--- src/rtl/updown_counter_pkg.sv ---
// ============================================================================
// updown_counter_pkg : shared direction/mode encodings and load clamp helper
// Revision: 1.0
// ============================================================================
`default_nettype none

package updown_counter_pkg;

   localparam logic DIR_UP    = 1'b1;
   localparam logic DIR_DOWN  = 1'b0;
   localparam logic MODE_WRAP = 1'b0;
   localparam logic MODE_SAT  = 1'b1;

   // Operates at the widest legal WIDTH; callers zero-extend and truncate.
   function automatic logic [31:0] clamp(input logic [31:0] val, input logic [31:0] limit);
      return (val > limit) ? limit : val;
   endfunction

endpackage

`default_nettype wire

--- src/rtl/updown_next_calc.sv ---
// ============================================================================
// updown_next_calc : combinational next-count and boundary event evaluation
// Revision: 1.0
// ============================================================================
`default_nettype none

module updown_next_calc
   import updown_counter_pkg::*;
#(
   parameter int WIDTH = 8
) (
   input  logic [WIDTH-1:0] count,
   input  logic [WIDTH-1:0] limit,
   input  logic             up,
   input  logic             sat_mode,
   output logic [WIDTH-1:0] next_count,
   output logic             wrap_ev,
   output logic             sat_ev
);

   always_comb begin
      next_count = count;
      wrap_ev    = 1'b0;
      sat_ev     = 1'b0;
      if (up == DIR_UP) begin
         // Compare against limit rather than relying on carry-out.
         if (count < limit) begin
            next_count = count + 1'b1;
         end else if (sat_mode == MODE_SAT) begin
            next_count = limit;
            sat_ev     = 1'b1;
         end else begin
            next_count = '0;
            wrap_ev    = 1'b1;
         end
      end else begin
         if (count > limit) begin
            next_count = limit;
         end else if (count != '0) begin
            next_count = count - 1'b1;
         end else if (sat_mode == MODE_SAT) begin
            next_count = '0;
            sat_ev     = 1'b1;
         end else begin
            next_count = limit;
            wrap_ev    = 1'b1;
         end
      end
   end

endmodule

`default_nettype wire

--- src/rtl/updown_counter_param.sv ---
// ============================================================================
// updown_counter_param : parametrised up/down counter, programmable limit,
//                        wrap/saturate modes, load and boundary event pulses
// Revision: 1.0
// ============================================================================
`default_nettype none

module updown_counter_param
   import updown_counter_pkg::*;
#(
   parameter int                WIDTH     = 8,
   parameter logic [WIDTH-1:0]  RESET_VAL = '0
) (
   input  logic             clk,
   input  logic             rst,
   input  logic             en,
   input  logic             up,
   input  logic             sat_mode,
   input  logic [WIDTH-1:0] limit,
   input  logic             load,
   input  logic [WIDTH-1:0] load_val,
   output logic [WIDTH-1:0] count,
   output logic             wrap,
   output logic             sat,
   output logic             at_max,
   output logic             at_min
);

   logic [WIDTH-1:0] r_count;
   logic             r_wrap;
   logic             r_sat;
   logic [WIDTH-1:0] w_next_count;
   logic             w_wrap_ev;
   logic             w_sat_ev;
   logic [WIDTH-1:0] w_load_clamped;

   updown_next_calc #(
      .WIDTH (WIDTH)
   ) u_next_calc (
      .count      (r_count),
      .limit      (limit),
      .up         (up),
      .sat_mode   (sat_mode),
      .next_count (w_next_count),
      .wrap_ev    (w_wrap_ev),
      .sat_ev     (w_sat_ev)
   );

   assign w_load_clamped = WIDTH'(clamp(32'(load_val), 32'(limit)));

   always_ff @(posedge clk) begin
      if (rst) begin
         r_count <= RESET_VAL;
         r_wrap  <= 1'b0;
         r_sat   <= 1'b0;
      end else if (load) begin
         r_count <= w_load_clamped;
         r_wrap  <= 1'b0;
         r_sat   <= 1'b0;
      end else if (en) begin
         r_count <= w_next_count;
         r_wrap  <= w_wrap_ev;
         r_sat   <= w_sat_ev;
      end else begin
         r_wrap  <= 1'b0;
         r_sat   <= 1'b0;
      end
   end

   assign count  = r_count;
   assign wrap   = r_wrap;
   assign sat    = r_sat;
   assign at_max = (r_count == limit);
   assign at_min = (r_count == '0);

endmodule

`default_nettype wire

--- config.mk ---
export PLATFORM = ihp-sg13g2
export DESIGN_NAME = updown_counter_param
export DESIGN_NICKNAME = d
export VERILOG_FILES = /design/src/rtl/updown_counter_pkg.sv /design/src/rtl/updown_next_calc.sv /design/src/rtl/updown_counter_param.sv
export SDC_FILE = /design/constraint.sdc
export NUM_CORES = 1
export LEC_CHECK = 0
export BUFFER_PORTS_ARGS = -buffer_cell sg13g2_buf_4
export CAP_MARGIN = 40
export CORE_UTILIZATION = 58
export CTS_CLUSTER_DIAMETER = 50
export DETAILED_ROUTE_END_ITERATION = 7
export GPL_TIMING_DRIVEN = 0
export PLACE_DENSITY = 0.82
export SYNTH_ARGS = -nofsm -noshare
export SYNTH_HDL_FRONTEND = slang
export SYNTH_SLANG_ARGS = --single-unit
--- constraint.sdc ---
create_clock -name clk -period 1.9 [get_ports clk]
set_clock_uncertainty 0.15 [all_clocks]
set_input_delay 0.095 -clock clk [delete_from_list [all_inputs] [get_ports clk]]
set_output_delay 0.095 -clock clk [all_outputs]
set_load 0.02 [all_outputs]
==> qor.txt, run 1 <==
gate count after technology mapping: 215
slack of the worst reg-to-reg path: -0.05 ns
worst-path cell chain: dlygate4sd3_1 > buf_4 > xor2_1 > nor4_2 > a21o_1 > buf_1 > buf_1 > a221oi_1 > a221oi_1 > buf_2 > buf_1 > a221oi_1 > nor3_1
final worst slack: -0.0710 ns
P_leak: 0.0782 µW
last weighted congestion value of the routability-driven placer: 0.489
top fanout value on the critical path: 8
post-synth top area share: 18.0%
final routed wire length divided by cell count: 26.3 µm
number of buffers inserted by port buffering: 31
routed length on Metal3: 2.98 mm
worst hold path type: input port to flip-flop
start point of the worst min-delay path: en
Die Ht: 104 µm
number of hold violations in the final report: 0
Power Dens Cells: 225 nW/µm²
worst reg2reg path startpoint: count[7]
Die ar.: 10700 µm²
first-pass iteration count of the detailed router: 4
CTS Sinks: 10
drt initial violations: 327
total global routing overflow: 0
largest net degree at the start of global routing: 9
number of failing setup endpoints in the final timing report: 6
number of tap instances: 0
count of placed standard cells including taps: 263
required time at the worst-slack endpoint: 1.79 ns
Clock Latency Late Sink: 0.17 ns
placeable core area: 4380 µm²
cell type with the highest aggregate area in the netlist: dfrbpq_1
logic depth of the worst register-to-register path: 12
part of the cycle the worst path needs: 104%
first-pass GRT wire length: 10.6 mm
wire length on Metal4: 1.28 mm
average vias per placed instance: 6.83
maximum clock frequency: 507 MHz
fin. max-slew vios: 0
number of H-tree branching levels: 1
setup repair after global routing missed its margin: true
initial antenna violation count: 0
count of boundary I/O pins: 34
clock edge transition at the registers on the reported setup and hold paths: 0.07 ns
#FFs+latches synth: 10
half-perimeter wire length of the detailed placement result: 5.22 mm
layout overhead on the synthesized area: 39.9%
number of nets with antenna violations after routing: 0
data arrival at the endpoint of the critical path: 1.86 ns
Setup crit end kind: flip-flop
most frequently used cell type in the post-synthesis netlist: o21ai_1
DRC: 0
worst setup path startpoint: limit[6]
final core occ: 86.9%
pin slew with the least headroom to its limit: 0.298 ns
Commonest cells post-synth: o21ai_1, nand2_1, nor2_1, inv_1, a21oi_1
clock tree buffer depth: 2
Worst Hold Depth: 3
r2r endpoint: count[2]
largest stage delay on the critical path: 0.36 ns
# Max-Cap Violations: 0
Worst Setup Path Type: input port to flip-flop
Slowest-stage cell, CP: dlygate4sd3_1
number of rows in the core area: 17
number of cells in the finished layout apart from fillers: 301
Worst Hold Endpoint: count[1]
highest ir drop seen on vdd: 0.00312 V
TritonCTS clock tree: built
ranking of synthesized cells by area: dfrbpq_1, o21ai_1, a221oi_1
run status: finished with violations
overall power: 858 µW
global-route usage over all layers: 8.72%
Via Count: 2057
part of the Yosys area used for sequential elements: 18.0%
per-instance average area after synthesis: 12.7 µm²
routed length on Metal2: 3.65 mm
Final Critical Period: 1.97 ns
die span in x: 104 µm
total length of routed wires: 7.91 mm
Yosys warnings: 1
summed area of non-filler cells in the final layout: 3810 µm²
violations in the final reports: setup timing
kind of start point of the critical path: input port
Unique masters post-synth: 37
worst relative slew slack: 88.1%
final net count: 325
commonest register cell after synthesis: dfrbpq_1
number of diodes: 0
cell area after synthesis: 2720 µm²
cts bufs inserted: 3
fraction of layout cells with a size suffix above 1: 23.9%
number of global-route vias before repair: 1745
Placement Cell Area: 3290 µm²
starting density of the core: 62.1%
number of max-fanout violations in the final report: 0
Root Buffer Master: buf_2
==> kinds of logic (layout without fill, tap and decap cells) <==
family	count (synthesis)	count (layout)	synth area share, %
compound gates	67	67	25.8
xor+xnor	12	12	6.40
buf+inv	28	105	12.9
flops	10	10	18.0
mux	7	7	5.40
other cells	1	10	0.267
simple gates	90	90	31.3
==> per-stage QoR <==
| stage | setup WS (ns) | TNS, ns | hold WS (ns) |
|---|---|---|---|
| floorplan | 0.0550 | 0 | -0.00228 |
| global placement | -0.000387 | -0.000387 | 0.0994 |
| detailed placement | -0.265 | -0.926 | 0.101 |
| CTS | 0.00772 | 0 | 0.0340 |
| global route | -0.163 | -0.815 | 0.0674 |
| finish | -0.0710 | -0.189 | 0.0517 |
==> how the worst max path moves through the flow <==
stage,endpoint,slack (ns),cells past startpoint
3_5_place_dp,count[5],-0.26,12
5_1_grt,count[2],-0.16,12
6_report,count[2],-0.07,13
3_3_place_gp,count[5],-0.0004,9
4_1_cts,count[5],0.008,11
2_1_floorplan,count[5],0.05,10
==> registers in the layout (all words and copies together) (netlist names) <==
| register | count |
|---|---|
| count | 8 |
| wrap | 1 |
| sat | 1 |
==> critical path, delay by kind of cell <==
family	cells	cell delay, ns
buffers and inverters	6	0.89
XOR/XNOR	1	0.11
AO/OA/AOI/OAI	4	0.44
AND/OR/NAND/NOR	2	0.31
==> metal layers <==
metal | part of all wire [%] | vias to the layer above | global-route usage [%]
Metal3 | 38 | 215 | 11.9
Metal5 | 0 | - | 0
Metal4 | 16 | 0 | 1.32
Metal1 | - | 947 | -
Metal2 | 46 | 895 | 23.4
==> what timing repair did <==
action / 4_1_cts / 5_1_grt
hold endpoints to repair: 5 / 0
setup endpoints to repair: 8 / 10
pin swaps: 12 / 22
setup buffers: 18 / 15
resized for setup: 18 / 16
hold buffers: 4 / 0
==> power breakdown <==
| part | internal (µW) | total [µW] | switching [µW] |
|---|---|---|---|
| combinational | 234 | 456 | 223 |
| clock | 31.7 | 84.1 | 52.4 |
| sequential | 306 | 317 | 11.3 |
| total | 571 | 858 | 286 |
==> cell usage in the layout, fill, tap and decap left out, types with 11 or more instances in the layout <==
master and count:
nor2_1 15, a21oi_1 12, nand2_1 14, o21ai_1 30, nand2b_1 11, buf_1 32
a221oi_1 12, buf_4 34, inv_1 14
==> layout make-up <==
cell class              count  area (µm²)
plain buffers              11         238
multi-input cells         176        1910
flip-flops and latches     10         497
fillers                   138         573
tie cells                  10        72.6
repair buffers             76         982
inverters                  15        83.5
clock buffers               3        27.2
(Power assumes the default switching activity.)
==> inputs of run 2 (changes only) <==
SETUP_SLACK_MARGIN = 0.4   (was not set)
==> run 2 against run 1 <==
The run still ends with setup timing unresolved. Critical endpoint is now count[3]. Routed wire length up 25%. Global-route usage up 1.5 points. Critical path depth up 1. Total power up 11%.
==> qor.txt, run 2 (synthesis results as in run 1) <==
total global routing overflow: 0
final worst slack: -0.179 ns
data arrival at the endpoint of the critical path: 1.99 ns
switching power share of the total: 34.7%
kind of start point of the critical path: flip-flop
number of tap instances: 0
cts bufs inserted: 3
clock tree buffer depth: 2
CTS Sinks: 10
Via Count: 2295
setup repair after global routing missed its margin: true
Final Critical Period: 2.08 ns
initial antenna violation count: 0
Metal2 global-route usage: 25.6%
top fanout value on the critical path: 5
global-route usage over all layers: 10.2%
pin slew with the least headroom to its limit: 0.275 ns
count of boundary I/O pins: 34
layout filler cell count: 106
number of rows in the core area: 17
Clock Latency Late Sink: 0.18 ns
Die ar.: 10700 µm²
Worst Setup Path Type: flip-flop to flip-flop
fraction of layout cells with a size suffix above 1: 27.7%
Slowest-stage cell, CP: or4_2
die span in x: 104 µm
half-perimeter wire length of the detailed placement result: 4.90 mm
Clock power frac: 9.5%
Bufs and invs on worst path: 6
number of global-route vias before repair: 1915
commonest non-fill, non-tap cell in the layout: buf_4
run status: finished with violations
number of cells in the finished layout apart from fillers: 311
maximum clock frequency: 481 MHz
starting density of the core: 62.1%
Combinational Power Share: 57.1%
leading cell types in the layout, fill and taps excluded: buf_4, buf_1, o21ai_1
routed length on Metal3: 3.87 mm
last weighted congestion value of the routability-driven placer: 0.481
TritonCTS clock tree: built
Power Dens Cells: 233 nW/µm²
global-route layer with the greatest usage: Metal2
first-pass iteration count of the detailed router: 4
count of placed standard cells including taps: 263
number of max-fanout violations in the final report: 0
violations in the final reports: setup timing
required time at the worst-slack endpoint: 1.81 ns
placeable core area: 4380 µm²
highest ir drop seen on vdd: 0.00209 V
P_leak: 0.0718 µW
Root Buffer Master: buf_2
number of H-tree branching levels: 1
largest stage delay on the critical path: 0.27 ns
cell family with most CP delay: simple AND/OR/NAND/NOR gates
final routed wire length divided by cell count: 31.9 µm
# Max-Cap Violations: 0
DRC: 0
layout overhead on the synthesized area: 49.5%
number of nets with antenna violations after routing: 0
wire length on Metal4: 1.87 mm
first-pass GRT wire length: 12.3 mm
final net count: 335
Metal4 capacity usage during global routing: 2.64%
Die Ht: 104 µm
drt initial violations: 321
part of the cycle the worst path needs: 109%
number of failing setup endpoints in the final timing report: 8
number of hold violations in the final report: 0
largest net degree at the start of global routing: 9
multi-input logic area: 1920 µm²
number of buffers inserted by port buffering: 31
fin. max-slew vios: 0
design internal power: 619 µW
total length of routed wires: 9.93 mm
average vias per placed instance: 7.38
Setup crit end kind: flip-flop
Seq. cell area: 499 µm²
Metal3 track utilization from global routing: 14.5%
net load switching power: 329 µW
routed length on Metal2: 4.11 mm
sequential group share of total power: 33.4%
number of flip-flops in the largest register: 8
worst relative slew slack: 89.0%
worst-path cell chain: buf_8 > buf_16 > or4_2 > nor4_2 > buf_2 > or2_2 > a221oi_1 > buf_2 > buf_1 > buf_1 > o21ai_1 > a22oi_1 > nor3_2 > nor3_2
slack of the worst reg-to-reg path: -0.18 ns
worst hold path type: input port to flip-flop
clock edge transition at the registers on the reported setup and hold paths: 0.08 ns
Placement Setup Slack: -0.241 ns
number of diodes: 0
## run 2: worst paths after layout
check	to	depth (start not counted)	from
min	count[0]	3	en
max reg2reg	count[3]	14	count[0]
max	count[3]	14	count[0]
min reg2reg	count[5]	3	count[5]
## run 2: layout make-up
class,instances,share of cell area [%]
clock buffer,3,0.669
buffer,13,7.58
tie,10,1.78
sequential,10,12.3
inverter,15,2.05
timing repair buffer,84,28.5
multi-input combinational,176,47.2
## run 2: what timing repair did
action | in CTS | in global routing
setup endpoints to repair | 12 | 12
endpoints found under the hold margin | 5 | 0
hold buffers | 4 | 0
gates resized for setup | 28 | 16
gates cloned | 0 | 0
setup buffers | 27 | 14
pin swaps | 25 | 19
## run 2: power by group through the flow
| stage | clock network [µW] | logic [µW] | registers, µW |
|---|---|---|---|
| finish | 89.7 | 541 | 316 |
| floorplan | 0 | 241 | 331 |
| global placement | 0 | 351 | 322 |
| detailed placement | 0 | 360 | 322 |
| CTS | 85.2 | 436 | 315 |
| global route | 95.6 | 567 | 317 |
## run 2: routing by layer
metal / vias to the layer above / part of all wire (%)
Metal5: - / 0.80
Metal4: 11 / 19
Metal3: 298 / 39
Metal2: 1021 / 41
Metal1: 965 / -
## run 2: stage by stage
step	hold slack [ns]	TNS [ns]	util [%]	power, µW	instance area [µm²]
final	0.0431	-1.24	92.9	948	4070
after global routing	0.0537	-1.90	92.9	980	4070
after CTS	0.0342	0	87.2	836	3820
after detailed placement	0.0984	-0.867	76.5	682	3350
after global placement	0.0994	-0.0520	75.1	672	3290
after floorplan	-0.00228	0	-	573	2840
## run 2: tightest hold or removal path, cell delays in order
cell	delay [ns]
buf_4	0.08
o21ai_1	0.10
o21ai_1	0.07
==> inputs of run 3 (changes only) <==
BUFFER_PORTS_ARGS = not set   (was -buffer_cell sg13g2_buf_4)
CORE_UTILIZATION = 65   (was 58)
DONT_BUFFER_PORTS = 1   (was not set)
PLACE_DENSITY = 0.81   (was 0.82)
==> run 3 against run 2 <==
The flow still finishes with violations (setup timing). Clock-buffer cell count unchanged. Utilization decreased by 4.3 points. Highest routed layer unchanged. Worst setup slack worse by 0.027 ns. Critical path type unchanged.
==> qor.txt, run 3 (synthesis results as in run 1) <==
r2r endpoint: count[5]
die span in x: 99.7 µm
starting density of the core: 70.0%
required time at the worst-slack endpoint: 1.80 ns
number of cells in the finished layout apart from fillers: 265
global-route usage over all layers: 10.3%
first-pass iteration count of the detailed router: 4
fraction of layout cells with a size suffix above 1: 18.5%
fin. max-slew vios: 0
Die ar.: 9940 µm²
Worst Hold Depth: 3
clock edge transition at the registers on the reported setup and hold paths: 0.07 ns
slack of the worst reg-to-reg path: -0.21 ns
half-perimeter wire length of the detailed placement result: 5.04 mm
layout filler cell count: 130
Worst Hold Endpoint: count[7]
Die Ht: 99.7 µm
data arrival at the endpoint of the critical path: 2.00 ns
Worst path most repeated cell: buf_1
setup repair after global routing missed its margin: true
average vias per placed instance: 7.33
clock tree buffer depth: 2
worst hold path type: input port to flip-flop
violations in the final reports: setup timing
Final Critical Period: 2.11 ns
number of buffers inserted by port buffering: 0
start point of the worst min-delay path: limit[7]
Bufs and invs on worst path: 5
layout overhead on the synthesized area: 26.6%
cell family with most CP delay: buffers and inverters
pin slew with the least headroom to its limit: 0.332 ns
part of the cycle the worst path needs: 111%
# Max-Cap Violations: 0
total global routing overflow: 0
count of boundary I/O pins: 34
Placement Setup Slack: -0.308 ns
TritonCTS clock tree: built
last weighted congestion value of the routability-driven placer: 0.475
Setup crit end kind: flip-flop
number of H-tree branching levels: 1
total length of routed wires: 7.50 mm
number of flip-flops in the largest register: 8
largest stage delay on the critical path: 0.27 ns
run status: finished with violations
first-pass GRT wire length: 11.2 mm
DRC: 0
leading cell types in the layout, fill and taps excluded: o21ai_1, buf_1, nand2_1
count of placed standard cells including taps: 232
drt initial violations: 253
Worst Setup Path Type: flip-flop to flip-flop
largest net degree at the start of global routing: 9
worst-path cell chain: buf_16 > buf_8 > nand2b_1 > a221oi_1 > o21ai_1 > buf_2 > buf_1 > buf_1 > a22oi_1 > nand3_1 > mux4_1 > and3_1 > nor3_2
number of hold violations in the final report: 0
placeable core area: 3890 µm²
Via Count: 1943
final net count: 289
initial antenna violation count: 0
Root Buffer Master: buf_2
number of global-route vias before repair: 1745
number of diodes: 0
P_leak: 0.0624 µW
worst relative slew slack: 86.8%
highest ir drop seen on vdd: 0.00252 V
final routed wire length divided by cell count: 28.3 µm
top fanout value on the critical path: 8
final worst slack: -0.206 ns
number of nets with antenna violations after routing: 0
Slowest-stage cell, CP: dfrbpq_2
worst reg2reg path startpoint: count[3]
CTS Sinks: 10
number of failing setup endpoints in the final timing report: 8
cts bufs inserted: 3
maximum clock frequency: 475 MHz
Clock Latency Late Sink: 0.17 ns
number of max-fanout violations in the final report: 0
logic depth of the worst register-to-register path: 13
overall power: 818 µW
number of rows in the core area: 16
kind of start point of the critical path: flip-flop
number of tap instances: 0
Power Dens Cells: 237 nW/µm²
commonest non-fill, non-tap cell in the layout: o21ai_1
[run 3: cell count changes in the layout (fill, tap and decap cells not counted), sizes merged]
cell | before | now
dlygate4sd3 | 4 | 9
buf | 95 | 44
[run 3: worst max path at each step]
stage,startpoint,endpoint,slack (ns),cells past startpoint
after detailed placement,count[6],count[5],-0.31,10
final,count[3],count[5],-0.21,13
after global routing,count[1],count[4],-0.31,13
after floorplan,count[1],count[5],0.07,10
after global placement,count[1],count[5],-0.12,9
after CTS,count[0],count[3],-0.17,11
[run 3: worst reg2reg max path, delay by kind of cell, from the launching register on]
kind / cells / stage delay (ns)
AO/OA/AOI/OAI: 3 / 0.45
buffers and inverters: 5 / 0.48
multiplexers: 1 / 0.23
AND/OR/NAND/NOR: 4 / 0.42
flip-flops: 1 / 0.27
[run 3: what timing repair did]
item / CTS / global route
pin swaps: 18 / 17
hold endpoints to repair: 8 / 0
resized for setup: 14 / 19
hold buffers: 9 / 0
setup buffers: 14 / 7
endpoints found under the setup margin: 12 / 11
[run 3: where the power goes]
group,internal (µW),switching [µW],total [µW]
registers,308,23.7,332
clock network,31.7,51.4,83.0
logic,212,191,403
[run 3: metal layers]
metal   global-route usage [%]  wire [µm]  vias to the layer above
Metal5                       0          9                        -
Metal4                    1.40       1120                        2
Metal3                    14.0       2940                      213
Metal2                    27.9       3430                      857
Metal1                       -          -                      871
[run 3: final cells by class]
cell class,instances,area [µm²],share of cell area [%]
buffer,13,308,8.95
clock buffer,3,27.2,0.790
inverter,15,83.5,2.42
multi-input combinational,176,1920,55.8
sequential,10,503,14.6
tie,10,72.6,2.11
timing repair buffer,38,530,15.4
[run 3: metrics by stage]
stage | setup TNS (ns) | instance area, µm² | hold WS, ns | utilization [%]
after floorplan | 0 | 2840 | -0.00228 | -
final | -1.21 | 3450 | 0.00773 | 88.6
after global routing | -2.23 | 3450 | 0.00536 | 88.6
after detailed placement | -1.85 | 2900 | 0.00593 | 74.5
after global placement | -0.477 | 2840 | 0.00560 | 73.0
after CTS | -1.07 | 3270 | 0.000732 | 84.0
